File: src/rtl/ram_access_arbiter.sv
// -----------------------------------------------------------------------------
// ram_access_arbiter
//
// Controller placed in front of a 32x8 dual-port RAM. It shares the single
// RAM write port between two requesters using a req/ack handshake, runs a
// bulk-clear sequencer that zero-fills every word, and drives the read port
// with a free-running scan address that steps once per tick period.
//
// Optional build macro:
//   ARB_FIXED_PRIO_EN - requester 0 always wins a tie; the round-robin
//                       last-grant state is removed. Undefined (default):
//                       round-robin arbitration.
//
// Ports:
//   clock_i      system clock
//   resetn_i     asynchronous active-low reset
//   req_i        write request per requester (bit i = requester i)
//   addr0_i      requester 0 write address
//   data0_i      requester 0 write data
//   addr1_i      requester 1 write address
//   data1_i      requester 1 write data
//   ack_o        one-cycle grant/done pulse per requester
//   clr_start_i  pulse that starts the bulk clear
//   clr_busy_o   high while the clear is running
//   scan_en_i    enables read-address stepping
//   ram_wren_o   RAM write enable
//   ram_waddr_o  RAM write address
//   ram_din_o    RAM write data
//   ram_raddr_o  RAM read address
// -----------------------------------------------------------------------------
module ram_access_arbiter #(
    parameter int AW    = 5,
    parameter int DW    = 8,
    parameter int TICKS = 50000000,
    parameter int TW    = 26
) (
    input  logic          clock_i,
    input  logic          resetn_i,
    input  logic [1:0]    req_i,
    input  logic [AW-1:0] addr0_i,
    input  logic [DW-1:0] data0_i,
    input  logic [AW-1:0] addr1_i,
    input  logic [DW-1:0] data1_i,
    output logic [1:0]    ack_o,
    input  logic          clr_start_i,
    output logic          clr_busy_o,
    input  logic          scan_en_i,
    output logic          ram_wren_o,
    output logic [AW-1:0] ram_waddr_o,
    output logic [DW-1:0] ram_din_o,
    output logic [AW-1:0] ram_raddr_o
);

    typedef enum logic [1:0] {
        ST_IDLE  = 2'd0,
        ST_WRITE = 2'd1,
        ST_CLEAR = 2'd2
    } state_t;

    localparam logic [AW-1:0] ADDR_ZERO = '0;
    localparam logic [AW-1:0] ADDR_ONE  = AW'(1);
    localparam logic [AW-1:0] ADDR_LAST = '1;
    localparam logic [DW-1:0] DATA_ZERO = '0;
    localparam logic [TW-1:0] TICK_ZERO = '0;
    localparam logic [TW-1:0] TICK_ONE  = TW'(1);
    localparam logic [TW-1:0] TICK_LAST = TW'(TICKS - 1);

    state_t        state_q,    state_d;
    logic          clr_pend_q, clr_pend_d;
    logic          wren_q,     wren_d;
    logic [AW-1:0] waddr_q,    waddr_d;
    logic [DW-1:0] din_q,      din_d;
    logic [1:0]    ack_q,      ack_d;
    logic          busy_q,     busy_d;
    logic [TW-1:0] tick_q,     tick_d;
    logic [AW-1:0] raddr_q,    raddr_d;
`ifndef ARB_FIXED_PRIO_EN
    logic          last_grant_q, last_grant_d;
`endif

    // Index of the requester that would win if a grant were issued this cycle.
    logic          win_s;

    // Arbitration: select the winner among the active requests.
    always_comb begin
        win_s = 1'b0;
`ifdef ARB_FIXED_PRIO_EN
        if (req_i[0]) begin
            win_s = 1'b0;
        end else begin
            win_s = 1'b1;
        end
`else
        // On a tie, the requester that was not served last goes first.
        if (req_i == 2'b11) begin
            win_s = ~last_grant_q;
        end else if (req_i[0]) begin
            win_s = 1'b0;
        end else begin
            win_s = 1'b1;
        end
`endif
    end

    // Control FSM: next state and next values of the write-side outputs.
    always_comb begin
        state_d    = state_q;
        clr_pend_d = clr_pend_q;
        wren_d     = 1'b0;
        waddr_d    = waddr_q;
        din_d      = din_q;
        ack_d      = 2'b00;
        busy_d     = busy_q;
`ifndef ARB_FIXED_PRIO_EN
        last_grant_d = last_grant_q;
`endif
        case (state_q)
            ST_IDLE: begin
                // A clear (new or deferred) outranks any write request.
                if (clr_pend_q || clr_start_i) begin
                    state_d    = ST_CLEAR;
                    clr_pend_d = 1'b0;
                    busy_d     = 1'b1;
                    wren_d     = 1'b1;
                    waddr_d    = ADDR_ZERO;
                    din_d      = DATA_ZERO;
                end else if (req_i != 2'b00) begin
                    state_d = ST_WRITE;
                    wren_d  = 1'b1;
                    if (win_s) begin
                        waddr_d = addr1_i;
                        din_d   = data1_i;
                        ack_d   = 2'b10;
                    end else begin
                        waddr_d = addr0_i;
                        din_d   = data0_i;
                        ack_d   = 2'b01;
                    end
`ifndef ARB_FIXED_PRIO_EN
                    last_grant_d = win_s;
`endif
                end else begin
                    state_d = ST_IDLE;
                end
            end
            ST_WRITE: begin
                // Single-cycle write; a clear arriving now is deferred.
                state_d = ST_IDLE;
                if (clr_start_i) begin
                    clr_pend_d = 1'b1;
                end else begin
                    clr_pend_d = clr_pend_q;
                end
            end
            ST_CLEAR: begin
                // Clear requests during a clear queue another full pass later.
                if (clr_start_i) begin
                    clr_pend_d = 1'b1;
                end else begin
                    clr_pend_d = clr_pend_q;
                end
                // The write address register doubles as the clear address.
                if (waddr_q == ADDR_LAST) begin
                    state_d = ST_IDLE;
                    busy_d  = 1'b0;
                    wren_d  = 1'b0;
                end else begin
                    state_d = ST_CLEAR;
                    wren_d  = 1'b1;
                    waddr_d = waddr_q + ADDR_ONE;
                    din_d   = DATA_ZERO;
                end
            end
            default: begin
                state_d = ST_IDLE;
                busy_d  = 1'b0;
            end
        endcase
    end

    // Read scan: tick divider and read-address stepping, independent of the FSM.
    always_comb begin
        tick_d  = tick_q;
        raddr_d = raddr_q;
        if (scan_en_i) begin
            if (tick_q == TICK_LAST) begin
                tick_d  = TICK_ZERO;
                raddr_d = raddr_q + ADDR_ONE;
            end else begin
                tick_d  = tick_q + TICK_ONE;
                raddr_d = raddr_q;
            end
        end else begin
            tick_d  = tick_q;
            raddr_d = raddr_q;
        end
    end

    // State and output registers.
    always_ff @(posedge clock_i or negedge resetn_i) begin
        if (!resetn_i) begin
            state_q    <= ST_IDLE;
            clr_pend_q <= 1'b0;
            wren_q     <= 1'b0;
            waddr_q    <= ADDR_ZERO;
            din_q      <= DATA_ZERO;
            ack_q      <= 2'b00;
            busy_q     <= 1'b0;
            tick_q     <= TICK_ZERO;
            raddr_q    <= ADDR_ZERO;
        end else begin
            state_q    <= state_d;
            clr_pend_q <= clr_pend_d;
            wren_q     <= wren_d;
            waddr_q    <= waddr_d;
            din_q      <= din_d;
            ack_q      <= ack_d;
            busy_q     <= busy_d;
            tick_q     <= tick_d;
            raddr_q    <= raddr_d;
        end
    end

`ifndef ARB_FIXED_PRIO_EN
    // Round-robin history; resets to requester 1 so requester 0 wins the first tie.
    always_ff @(posedge clock_i or negedge resetn_i) begin
        if (!resetn_i) begin
            last_grant_q <= 1'b1;
        end else begin
            last_grant_q <= last_grant_d;
        end
    end
`endif

    assign ack_o       = ack_q;
    assign clr_busy_o  = busy_q;
    assign ram_wren_o  = wren_q;
    assign ram_waddr_o = waddr_q;
    assign ram_din_o   = din_q;
    assign ram_raddr_o = raddr_q;

endmodule

File: config.mk
export PLATFORM = asap7
export DESIGN_NAME = ram_access_arbiter
export DESIGN_NICKNAME = d
export VERILOG_FILES = /design/src/rtl/ram_access_arbiter.sv
export SDC_FILE = /design/constraint.sdc
export NUM_CORES = 1
export LEC_CHECK = 0
export BUFFER_PORTS_ARGS = -buffer_cell BUFx2_ASAP7_75t_R
export CAP_MARGIN = 15
export CORE_ASPECT_RATIO = 1.2
export CORE_UTILIZATION = 50
export CORNER = BC
export DETAILED_ROUTE_END_ITERATION = 8
export PLACE_DENSITY_LB_ADDON = 0.1
export SYNTH_ARGS = -nofsm -noshare
export SYNTH_HDL_FRONTEND = slang
export SYNTH_SLANG_ARGS = --single-unit
File: constraint.sdc
# times in ps, capacitances in fF
create_clock -name clock_i -period 430 [get_ports clock_i]
set_input_delay 86 -clock clock_i [delete_from_list [all_inputs] [get_ports clock_i]]
set_output_delay 86 -clock clock_i [all_outputs]
set_load 3 [all_outputs]
After elaboration in Yosys (flattened, before gate mapping)
Index checks and enable logic that the tools add are counted.
- add/sub/neg operators: 3
- equality and inequality tests: 10
- muxes and demuxes: 31
- bitwise logic cells: 3
- reduce and logical (&&, ||, !) cells: 11
- operators by type and width (operator ; count):
    $mux W8 ; 4
    $add A26 B1 Y26 const B ; 1
    $eq A26 B26 Y1 const B ; 1
    $mux W26 ; 1
    $mux W5 ; 4
    $pmux W8 S2 ; 1
    $mux W2 ; 6
    $reduce_and A3 Y1 ; 4
    $add A5 B1 Y5 const B ; 2
    $mux W1 ; 10
    $pmux W5 S2 ; 1
    $ne A2 B2 Y1 const B ; 3
    $reduce_bool A2 Y1 ; 3
    $eq A5 B5 Y1 const B ; 1
    $eq A2 B2 Y1 const B ; 2
    $pmux W1 S2 ; 2
    $pmux W2 S2 ; 1
    $ne A3 B3 Y1 const B ; 1
    $not A1 Y1 ; 3
    $pmux W1 S3 ; 1
    $eq A2 B1 Y1 const B ; 1
    $logic_not A2 Y1 ; 1
    $ne A2 B1 Y1 const B ; 1
    $reduce_and A2 Y1 ; 1
    2 further kinds ; 2
- bits in registers: 52
- input port bits: 32
- output and inout bits: 22
- word-level logic and storage cells: 68

Depth between registers and ports, before layout
Gate-level depths: netlist (run 1).
- depth in word-level cells: 6
- mapped depth: 7
- gate-level depth less buffers: 6

Worst setup path after synthesis (run 1)
No wires, ideal clock.
- path kind: input to register
- start point: in scan_en_i
- end point: reg raddr_q[4] (netlist: ram_raddr_o[4])
- setup time: 14.7 ps
- arrival: 220.1 ps
- data required time: 415.3 ps
- setup slack: 195.2 ps
- stages: 6
- buffers on the path: 1
- cells stage by stage: INVx1 > OR4x2 > OR5x1 > BUFx3 > NOR2x1 > XNOR2x2
- word-level cells in the longest chain between the ends: 1
- ends and longest elaborated chain (element ; RTL line ; RTL):
    start, declared ; 47 ; input logic scan_en_i,
    $reduce_and A2 Y1 (no source line) ; n/a ;
    end signal, assigned ; 220 ; raddr_q <= raddr_d;
    end, declared ; 76 ; logic [AW-1:0] raddr_q, raddr_d;
No other way between the ends.
A chain may end at the register's enable or synchronous reset.

Worst setup path after layout (run 1)
- start point: reg waddr_q[0] (netlist: ram_waddr_o[0])
- end point: reg din_q[6] (netlist: ram_din_o[6])
- word-level cells in the longest chain between the ends: 3
- ends and longest elaborated chain (element ; RTL line ; RTL):
    start, declared ; 71 ; logic [AW-1:0] waddr_q, waddr_d;
    start signal, assigned ; 215 ; waddr_q <= waddr_d;
    $eq A5 B5 Y1 ; 163 ; if (waddr_q == ADDR_LAST) begin
    $ne A2 B2 Y1 (no source line) ; n/a ;
    $reduce_and A3 Y1 (no source line) ; n/a ;
    end signal, assigned ; 216 ; din_q <= din_d;
    end, declared ; 72 ; logic [DW-1:0] din_q, din_d;
No other way between the ends.

==> key figures, run 1 <==
Run status
  – Status: finished clean

Drt
  – Drc violations: 0
  – Mean routed wirelength per cell: approximately 1.6 um
  – 1st-pass router iterations: 4
  – 1st-iter DRT viols: 85
  – Via count: approximately 2900
  – Total detailed-routing wirelength: roughly 750 um
  – Routed vias/inst: about 6.3
  – Routed Antenna Nets: 0

Critical path
  – R2R Path Start: ram_waddr_o[0]$_DFFE_PN0P_
  – Worst Reg-to-Reg Cells: 6
  – Critical path arrival: 287 ps
  – Crit path to: ram_din_o[6]$_DFFE_PN0P_
  – Max incr delay on CP: just over 60 ps
  – Reg2Reg Setup Slack: roughly 180 ps
  – Crit Path Class: reg -> reg
  – Crit path depth: 6
  – CP max-delay cell: DFFASRHQNx1
  – CP Data Required Time: ~470 ps
  – CP Max Fanout: 14
  – Critical-path cell list: OR5x1 > OAI21x1 > OR2x2 > INVx1 > OA211x2 > AO21x1
  – WP buf/inv: 1
  – Worst r2r dst: ram_din_o[6]$_DFFE_PN0P_
  – Startpoint types: register
  – Top delay family on crit path: simple AND/OR/NAND/NOR gates
  – CP Capture Type: register
  – Critical path origin: ram_waddr_o[0]$_DFFE_PN0P_

Placement
  – Port bufs: 53
  – Gpl congestion: around 0.57
  – Post-DP HPWL: roughly 600 um

GRT
  – Total GRT Usage: approximately 7.6%
  – GRT Residual Overflow: 0
  – Largest net degree at the start of global routing: 33
  – Vias in the first global route: approximately 2800
  – Global-route wire length before repair: 1264 um

Power and ir drop
  – Maximum vdd drop: ~2.4 mV
  – Post-layout power: around 380 uW
  – PD cells: between 7000 and 8000 nW/um2
  – Psw: approximately 120 uW
  – Net Sw Frac: around 32%
  – Internal Power: between 200 and 300 uW
  – Combinational Power Share: approximately 23%
  – Static leakage: between 0.02 and 0.03 uW
  – Clock power share: 24.7%
  – Flop pwr share: a little over half

Clock tree
  – Worst skew pair latency: ~43 ps
  – CTS Hold Bufs: 0
  – Count of clock tree sinks: 52
  – CTS tree: done
  – Worst-path clk slew: about 32 ps
  – Clock Path Buffers: 2
  – Post-CTS setup buffers: 0
  – Root Buffer: BUFx2
  – Post-CTS sizing: 0
  – Htree depth: 2
  – Cts bufs inserted: 5

Synth
  – YS warnings: 1
  – Simple-Gate Fraction of Synth Area: 24.43%
  – Post-synthesis compound-gate area fraction: 15.01%
  – Avg Synthesized Cell Area: between 0.1 and 0.15 um2
  – Mapped Area: roughly 42 um2
  – Xor and xnor area share after synthesis: under 10%
  – Post-synth cell types: 26
  – Post-synthesis sequential element count: between 50 and 60
  – Sequential share of the synthesized area: between 40% and 50%
  – Adder-cell share of the synthesized area: 0%
  – Largest family of logic cells by synthesized area: simple AND/OR/NAND/NOR gates
  – Synthesized instance count: ~290

STA
  – Slew Viols, Final: 0
  – Final min period: between 200 and 250 ps
  – RSZ-0062 raised after global routing: false
  – Slew headroom: about three quarters
  – TNS Setup: 0 ps
  – Final hold vios: 0
  – Final Cycle Share: approximately 57%
  – Final Skew: ~5.4 ps
  – Final Setup Violations: 0
  – Worst Max-Slew Pin Slew: roughly 77 ps
  – Achievable Freq: 4050 MHz

Finish
  – Antenna Diode Count: 0
  – P&R area growth vs syn: 19.53%
  – Fraction of layout cells with a size suffix above 1: 37.66%
  – Final Net Count: around 420

Floorplan
  – Die area: ~120 um2
  – Core ar.: approximately 80 um2
  – Rows: 36
  – Initial Utilization: about 52%
  – Die W: just over 10 um
  – Die height: roughly 12 um
  – Num ports: 54

Hold path
  – Hold Path Class: reg -> reg

Flow run
  – Max-Cap Viols: 0
cell usage in the layout, fill, tap and decap left out, types with 2 or more instances in the layout:
cell / count
AND2x2: 35
AND3x1: 5
AND4x1: 4
AND5x1: 2
AO21x1: 19
AO32x1: 5
AOI21x1: 3
BUFx2: 59
DFFASRHQNx1: 52
INVx1: 37
NAND2x1: 7
NOR2x1: 10
OA211x2: 8
OA21x2: 14
OAI21x1: 9
OR2x2: 8
OR3x1: 16
OR4x1: 11
OR5x1: 11
TIEHIx1: 52
XNOR2x2: 9
XOR2x2: 11
logic make-up after synthesis:
family / Yosys count
AND/OR/NAND/NOR: 110
AO/OA/AOI/OAI: 60
flip-flops: 52
buffers and inverters: 48
XOR/XNOR: 20
other: 1
cell usage after synthesis:
| master | number | area, um2 |
|---|---|---|
| AOI22x1 | 1 | 0.1458 |
| XNOR2x2 | 9 | 1.443 |
| AND4x1 | 4 | 0.4082 |
| DFFASRHQNx1 | 52 | 19.71 |
| OR2x2 | 8 | 0.6998 |
| AND3x1 | 5 | 0.4374 |
| AO32x1 | 5 | 0.5832 |
| OR4x1 | 11 | 1.123 |
| OR5x1 | 11 | 1.283 |
| TIEHIx1 | 1 | 0.04374 |
| BUFx3 | 2 | 0.1750 |
| AND5x1 | 2 | 0.2333 |
| AOI21x1 | 3 | 0.3499 |
| AND2x2 | 35 | 3.062 |
| OR3x1 | 16 | 1.400 |
| INVx1 | 37 | 1.618 |
| OAI21x1 | 9 | 1.050 |
| AO21x1 | 19 | 1.662 |
| NOR2x1 | 10 | 0.8748 |
| NAND2x1 | 7 | 0.6124 |
| OA211x2 | 8 | 0.9331 |
| AO221x1 | 1 | 0.1458 |
| XOR2x2 | 11 | 1.764 |
| BUFx2 | 9 | 0.6561 |
| OR4x2 | 1 | 0.1166 |
| OA21x2 | 14 | 1.429 |
worst min-delay path by stage:
| stage | from | endpoint | cells past startpoint |
|---|---|---|---|
| 6_report | last_grant_q$_DFFE_PN1P_ | last_grant_q$_DFFE_PN1P_ | 1 |
| 5_1_grt | ram_raddr_o[3]$_DFFE_PN0P_ | ram_raddr_o[3]$_DFFE_PN0P_ | 1 |
| 4_1_cts | ram_raddr_o[3]$_DFFE_PN0P_ | ram_raddr_o[3]$_DFFE_PN0P_ | 1 |
| 3_5_place_dp | last_grant_q$_DFFE_PN1P_ | last_grant_q$_DFFE_PN1P_ | 1 |
| 3_3_place_gp | last_grant_q$_DFFE_PN1P_ | last_grant_q$_DFFE_PN1P_ | 1 |
| 2_1_floorplan | last_grant_q$_DFFE_PN1P_ | last_grant_q$_DFFE_PN1P_ | 1 |
registers in the layout, summed over array words and instances, names as in the netlist:
register,flops
ack_o,2
clr_busy_o,1
clr_pend_q,1
last_grant_q,1
ram_din_o,8
ram_raddr_o,5
ram_waddr_o,5
ram_wren_o,1
state_q,2
tick_q,26
layer usage:
layer,routed length [um],GRT usage [%]
M4,58,2.691
M7,0,0
M5,28,2.497
M2,266,15.24
M3,395,16.34
M6,0,0
worst register-to-register path: cells and delay by family, from the launching register on:
family                 cells  stage delay (ps)
AND/OR/NAND/NOR            2               76
AO/OA/AOI/OAI              3               73
flip-flops                 1               62
buffers and inverters      1               35
power groups by stage:
| stage | sequential [uW] | clock, uW | combinational (uW) |
|---|---|---|---|
| after floorplan | 198 | 0 | 69.7 |
| after global placement | 202 | 0 | 83.8 |
| after detailed placement | 203 | 0 | 84.4 |
| after CTS | 198 | 94.7 | 84.7 |
| after global routing | 201 | 99.0 | 88.5 |
| final | 198 | 92.9 | 84.8 |
layout make-up:
class / count / area [um2]
tap: 72 / 2.100
inverter: 37 / 1.618
tie: 52 / 2.274
multi-input combinational: 190 / 19.76
clock inverter: 1 / 0.07290
timing repair buffer: 54 / 3.951
fill: 463 / 30.68
clock buffer: 7 / 0.6707
sequential: 52 / 19.71
per-stage QoR:
stage | hold slack [ps] | util (%) | cells | worst slack (ps) | instance area, um2
global route | 44.47 | 62.05 | 465 | 174.7 | 50.16
floorplan | 39.04 | - | 342 | 195.2 | 44.19
detailed placement | 42.75 | 61.13 | 457 | 156.0 | 49.41
CTS | 43.30 | 62.05 | 465 | 184.0 | 50.16
finish | 42.84 | 62.05 | 465 | 183.1 | 50.16
global placement | 41.96 | 61.13 | 457 | 156.7 | 49.41
Power figures use the tool's default switching activity.
==> run 2, diff against run 1 <==
- ABC_AREA: default -> 1
- clock period: 430 -> 220 ps (I/O delays scaled with it)
==> key figures, run 2 <==
Run status
  – Status: finished clean

Synth
  – Ys flop type: DFFASRHQNx1
  – Most frequent cell after synthesis: INVx1
  – Post-synthesis sequential element count: 52
  – Synth top area cells: DFFASRHQNx1 (36%), NOR2x1 (10%), NAND2x1 (10%), INVx1 (5.6%), NAND3x1 (5.2%)
  – Post-synth cell types: 28
  – Avg Synthesized Cell Area: 0.1316 um2
  – Synthesized instance count: ~420
  – Mapped Area: between 50 and 60 um2
  – Most instantiated cells after synthesis: INVx1 (70), NOR2x1 (66), NAND2x1 (63), DFFASRHQNx1 (52), AOI21x1 (22)
  – YS warnings: 1
  – Yosys top cell area share: between 30 and 40%
  – Asr flop ratio synth: between 90% and 100%
  – Sequential share of the synthesized area: between 30% and 40%
  – Yosys top cell by area: DFFASRHQNx1

Floorplan
  – Core ar.: between 100 and 150 um2
  – Num ports: 54
  – Die area: between 150 and 200 um2
  – Die height: about 14 um
  – Rows: 42
  – Initial Utilization: 50.87%
  – Die W: around 12 um

GRT
  – Total GRT Usage: under 10%
  – Vias in the first global route: about 3500
  – Global-route wire length before repair: ~1600 um
  – Largest net degree at the start of global routing: 29
  – GRT Residual Overflow: 0

Critical path
  – Startpoint types: register
  – Crit Path Class: reg -> reg
  – Max incr delay on CP: 56 ps
  – Crit path depth: 6
  – Critical path arrival: about 240 ps
  – CP max-delay cell: DFFASRHQNx1
  – CP Capture Type: register
  – CP Data Required Time: between 200 and 300 ps
  – WP buf/inv: 1
  – Critical-path cell list: INVx1 > NAND3x2 > NOR3x1 > NAND3x1 > OAI21x1 > NOR2x1
  – Top delay family on crit path: simple AND/OR/NAND/NOR gates
  – Worst Reg-to-Reg Cells: 6
  – CP Max Fanout: 8

Placement
  – Port bufs: 53
  – Post-DP HPWL: roughly 750 um
  – Placed Area: around 64 um2
  – Gpl congestion: between 0.5 and 0.6

Clock tree
  – CTS tree: done
  – Post-CTS setup buffers: 0
  – Worst-path clk slew: around 23 ps
  – Cts bufs inserted: 5
  – Htree depth: 2
  – CTS Hold Bufs: 0
  – Clock Path Buffers: 2
  – Count of clock tree sinks: 52
  – Root Buffer: BUFx4
  – Worst skew pair latency: ~45 ps
  – Post-CTS sizing: 0

Drt
  – 1st-iter DRT viols: between 100 and 150
  – Via count: between 3000 and 4000
  – Mean routed wirelength per cell: 1.491 um
  – Routed Antenna Nets: 0
  – Top sig layer: M5
  – M3 wire length: 479 um
  – 1st-pass router iterations: 3
  – Wl on M2: 339 um
  – M4 WL: 71 um
  – Total detailed-routing wirelength: approximately 900 um
  – Drc violations: 0
  – Routed vias/inst: between 5 and 6

STA
  – RSZ-0062 raised after global routing: false
  – TNS Setup: 0 ps
  – Slew Viols, Final: 0
  – Final Cycle Share: approximately 94%
  – Worst Max-Slew Pin Slew: roughly 99 ps
  – Slew headroom: 68.92%
  – Final min period: just over 200 ps
  – Final hold vios: 0
  – Final Setup Violations: 0
  – Final Skew: roughly 3.4 ps
  – Achievable Freq: between 4000 and 5000 MHz

Finish
  – Design area: 64.66 um2
  – Fraction of layout cells with a size suffix above 1: between 20% and 30%
  – Most frequent cells in the layout: INVx1 (70), NOR2x1 (66), NAND2x1 (63)
  – Max reg flops: 26
  – Antenna Diode Count: 0
  – Final Net Count: ~560
  – Biggest register: tick_q
  – Most common cell after layout, fill and taps aside: INVx1
  – P&R area growth vs syn: 17.27%

Power and ir drop
  – PD cells: between 20000 and 25000 nW/um2
  – Maximum vdd drop: approximately 10 mV
  – Static leakage: between 0.03 and 0.04 uW

Flow run
  – Max-Cap Viols: 0

Hold path
  – Hold Path Class: in -> async
[run 2: cell types whose count changed after synthesis, sizes merged, moves of 14 or more]
cell | previous run | this run
NOR3 | 0 | 14
NOR2 | 10 | 78
AND2 | 35 | 10
NAND2 | 7 | 69
OR3 | 16 | 0
NAND3 | 0 | 19
AOI21 | 3 | 22
INV | 37 | 75
[run 2: area by class of cell]
type                            count  area [um2]
Timing Repair Buffer               65       5.088
Tap cell                           84       2.449
Multi-Input combinational cell    279       30.91
Tie cell                           52       2.274
Inverter                           75       3.368
Fill cell                         610       43.73
Clock buffer                        6      0.6853
Sequential cell                    52       19.71
Clock inverter                      2      0.1750
[run 2: final timing paths]
kind | endpoint | from | slack, ps
max in group asynchronous | tick_q[22]$_DFFE_PN0P_ | resetn_i | 144
hold / removal | tick_q[15]$_DFFE_PN0P_ | resetn_i | 11
hold reg to reg | clr_busy_o$_DFFE_PN0P_ | clr_busy_o$_DFFE_PN0P_ | 40
setup reg to reg | tick_q[21]$_DFFE_PN0P_ | tick_q[1]$_DFFE_PN0P_ | 12
setup / recovery | tick_q[21]$_DFFE_PN0P_ | tick_q[1]$_DFFE_PN0P_ | 12
min in group clock_i | ram_din_o[2]$_DFFE_PN0P_ | data0_i[2] | 22
[run 2: kinds of logic (layout without fill, tap and decap cells)]
| family | after synthesis | in the layout | synth area share [%] |
|---|---|---|---|
| AND/OR/NAND/NOR | 204 | 204 | 38.89 |
| buffers and inverters | 87 | 148 | 8.117 |
| AO/OA/AOI/OAI | 58 | 58 | 12.22 |
| flip-flops | 52 | 52 | 35.75 |
| XOR/XNOR | 17 | 17 | 4.944 |
| other | 1 | 52 | 0.07932 |
[run 2: layer usage]
layer  GRT usage (%)  vias to the layer above
M5             2.318                        0
M2             15.78                     1966
M3             16.75                      127
M4             2.880                       25
M1                 -                     1447
M7                 0                        -
M6                 0                        0
[run 2: where the power goes]
group | internal, uW | total (uW) | switching (uW) | leakage (uW)
clock network | 81.9 | 205 | 123 | 0.000663
logic | 313 | 814 | 501 | 0.0278
registers | 440 | 519 | 78.5 | 0.00605
[run 2: metrics by stage]
step	utilization (%)	std cells	hold slack, ps	setup WS (ps)	total power, uW
6_report	59.66	615	11.14	12.22	1537
3_5_place_dp	58.86	607	39.84	15.43	1351
5_1_grt	59.66	615	13.50	3.994	1600
2_1_floorplan	-	470	18.21	20.26	1216
3_3_place_gp	58.86	607	39.76	18.00	1344
4_1_cts	59.66	615	13.48	12.27	1550
==> run 3, diff against run 2 <==
- CORE_MARGIN: default -> 1.2
- CTS_CLUSTER_SIZE: default -> 14
- TNS_END_PERCENT: default -> 20
==> key figures, run 3 (synthesis results as in run 2) <==
Finish
  – Biggest register: tick_q
  – Antenna Diode Count: 0
  – Final Net Count: between 500 and 600
  – Most frequent cells in the layout: INVx1 (70), NOR2x1 (66), NAND2x1 (63)
  – P&R area growth vs syn: 17.58%
  – Post-route insts no fill: slightly above 600
  – Fillcell total: between 600 and 700
  – Max reg flops: 26
  – Most common cell after layout, fill and taps aside: INVx1
  – Fraction of layout cells with a size suffix above 1: 24.53%

GRT
  – GRT Residual Overflow: 0
  – Global-route wire length before repair: roughly 1600 um
  – Vias in the first global route: around 3500
  – Largest net degree at the start of global routing: 31
  – Total GRT Usage: under 10%

Drt
  – Routed vias/inst: slightly below 6
  – 1st-iter DRT viols: slightly below 80
  – Drc violations: 0
  – Mean routed wirelength per cell: approximately 1.5 um
  – Total detailed-routing wirelength: around 940 um
  – Routed Antenna Nets: 0
  – 1st-pass router iterations: 3
  – Via count: approximately 3600

Clock tree
  – Htree depth: 2
  – Clock Path Buffers: 2
  – CTS tree: done
  – Count of clock tree sinks: 52
  – Worst skew pair latency: around 45 ps
  – Cts bufs inserted: 5
  – Worst-path clk slew: roughly 22 ps
  – CTS Hold Bufs: 0
  – Post-CTS setup buffers: 0
  – Post-CTS sizing: 0
  – Root Buffer: BUFx4

Critical path
  – Reg2Reg Setup Slack: 13 ps
  – Crit Path Class: reg -> reg
  – R2R Path Start: tick_q[14]$_DFFE_PN0P_
  – Worst r2r dst: ram_raddr_o[3]$_DFFE_PN0P_
  – Startpoint types: register
  – Worst Reg-to-Reg Cells: 7
  – Critical path arrival: roughly 240 ps
  – CP Max Fanout: 8
  – Critical path origin: tick_q[14]$_DFFE_PN0P_
  – CP Capture Type: register
  – CP Data Required Time: roughly 250 ps

Floorplan
  – Die area: 166.6 um2
  – Rows: between 40 and 50
  – Initial Utilization: approximately half
  – Core ar.: about 110 um2
  – Num ports: 54
  – Die W: about 12 um
  – Die height: approximately 14 um

Placement
  – Post-DP HPWL: around 800 um
  – Placed insts: slightly above 600
  – Port bufs: between 50 and 60
  – Gpl congestion: 0.5906

STA
  – Final Setup Violations: 0
  – Final min period: approximately 210 ps
  – Achievable Freq: 4830 MHz
  – Worst Max-Slew Pin Slew: approximately 80 ps
  – Final Skew: approximately 3.3 ps
  – Final Cycle Share: 94.11%
  – Slew Viols, Final: 0
  – RSZ-0062 raised after global routing: false
  – TNS Setup: 0 ps
  – Slew headroom: around 75%
  – Final hold vios: 0

Flow run
  – Max-Cap Viols: 0

Power and ir drop
  – PD cells: about 24000 nW/um2
  – Maximum vdd drop: roughly 9.0 mV
  – Static leakage: between 0.03 and 0.04 uW

Hold path
  – Hold Path Class: in -> async

Run status
  – Status: finished clean
run 3: cell types whose count changed in the layout (fill, tap and decap cells not counted):
| cell | delta |
|---|---|
| BUFx3 | +3 |
| BUFx8 | -1 |
| INVx4 | +1 |
run 3: cell type report:
| class | instances | area, um2 | area share [%] |
|---|---|---|---|
| well taps | 84 | 2.449 | 3.778 |
| multi-input cells | 279 | 30.91 | 47.67 |
| tie cells | 52 | 2.274 | 3.508 |
| clock buffers | 5 | 0.5103 | 0.7870 |
| repair buffers | 68 | 5.351 | 8.253 |
| inverters | 75 | 3.368 | 5.195 |
| flip-flops and latches | 52 | 19.71 | 30.40 |
| clock inverters | 3 | 0.2624 | 0.4048 |
run 3: how the worst max path moves through the flow:
stage                                 endpoint  slack (ps)  cells past startpoint
CTS                 ram_raddr_o[3]$_DFFE_PN0P_          14                      7
global route        ram_raddr_o[3]$_DFFE_PN0P_           4                      7
floorplan             ram_din_o[0]$_DFFE_PN0P_          20                      9
finish              ram_raddr_o[3]$_DFFE_PN0P_          13                      7
detailed placement  ram_raddr_o[2]$_DFFE_PN0P_          18                      7
global placement    ram_raddr_o[3]$_DFFE_PN0P_          19                      7
run 3: layer usage:
| layer | wire (um) | global-route usage, % |
|---|---|---|
| M4 | 82 | 2.881 |
| M5 | 19 | 1.677 |
| M7 | 0 | 0 |
| M3 | 495 | 15.59 |
| M2 | 345 | 14.60 |
| M6 | 0 | 0 |
run 3: through the flow:
step	worst slack, ps	total power (uW)	util [%]	area (um2)	hold slack, ps
after floorplan	20.26	1216	-	57.37	18.21
after global placement	18.66	1349	59.44	64.06	39.87
after detailed placement	17.63	1359	59.44	64.06	40.00
after CTS	14.14	1544	60.16	64.84	7.840
after global routing	4.235	1589	60.16	64.84	6.507
final	12.96	1531	60.16	64.84	6.575
run 3: power by group:
| part | internal, uW | switching (uW) | total (uW) | leakage [uW] |
|---|---|---|---|---|
| combinational | 319 | 508 | 826 | 0.0280 |
| clock | 64.5 | 126 | 190 | 0.000576 |
| sequential | 440 | 74.7 | 515 | 0.00605 |
run 3: worst max-delay path: stages (launching register included):
cell	delay, ps
DFFASRHQNx1	56
NOR2x1	22
NAND2x1	24
NOR2x1	14
NAND2x1	11
NOR2x1	28
AO21x1	27
NAND2x1	8
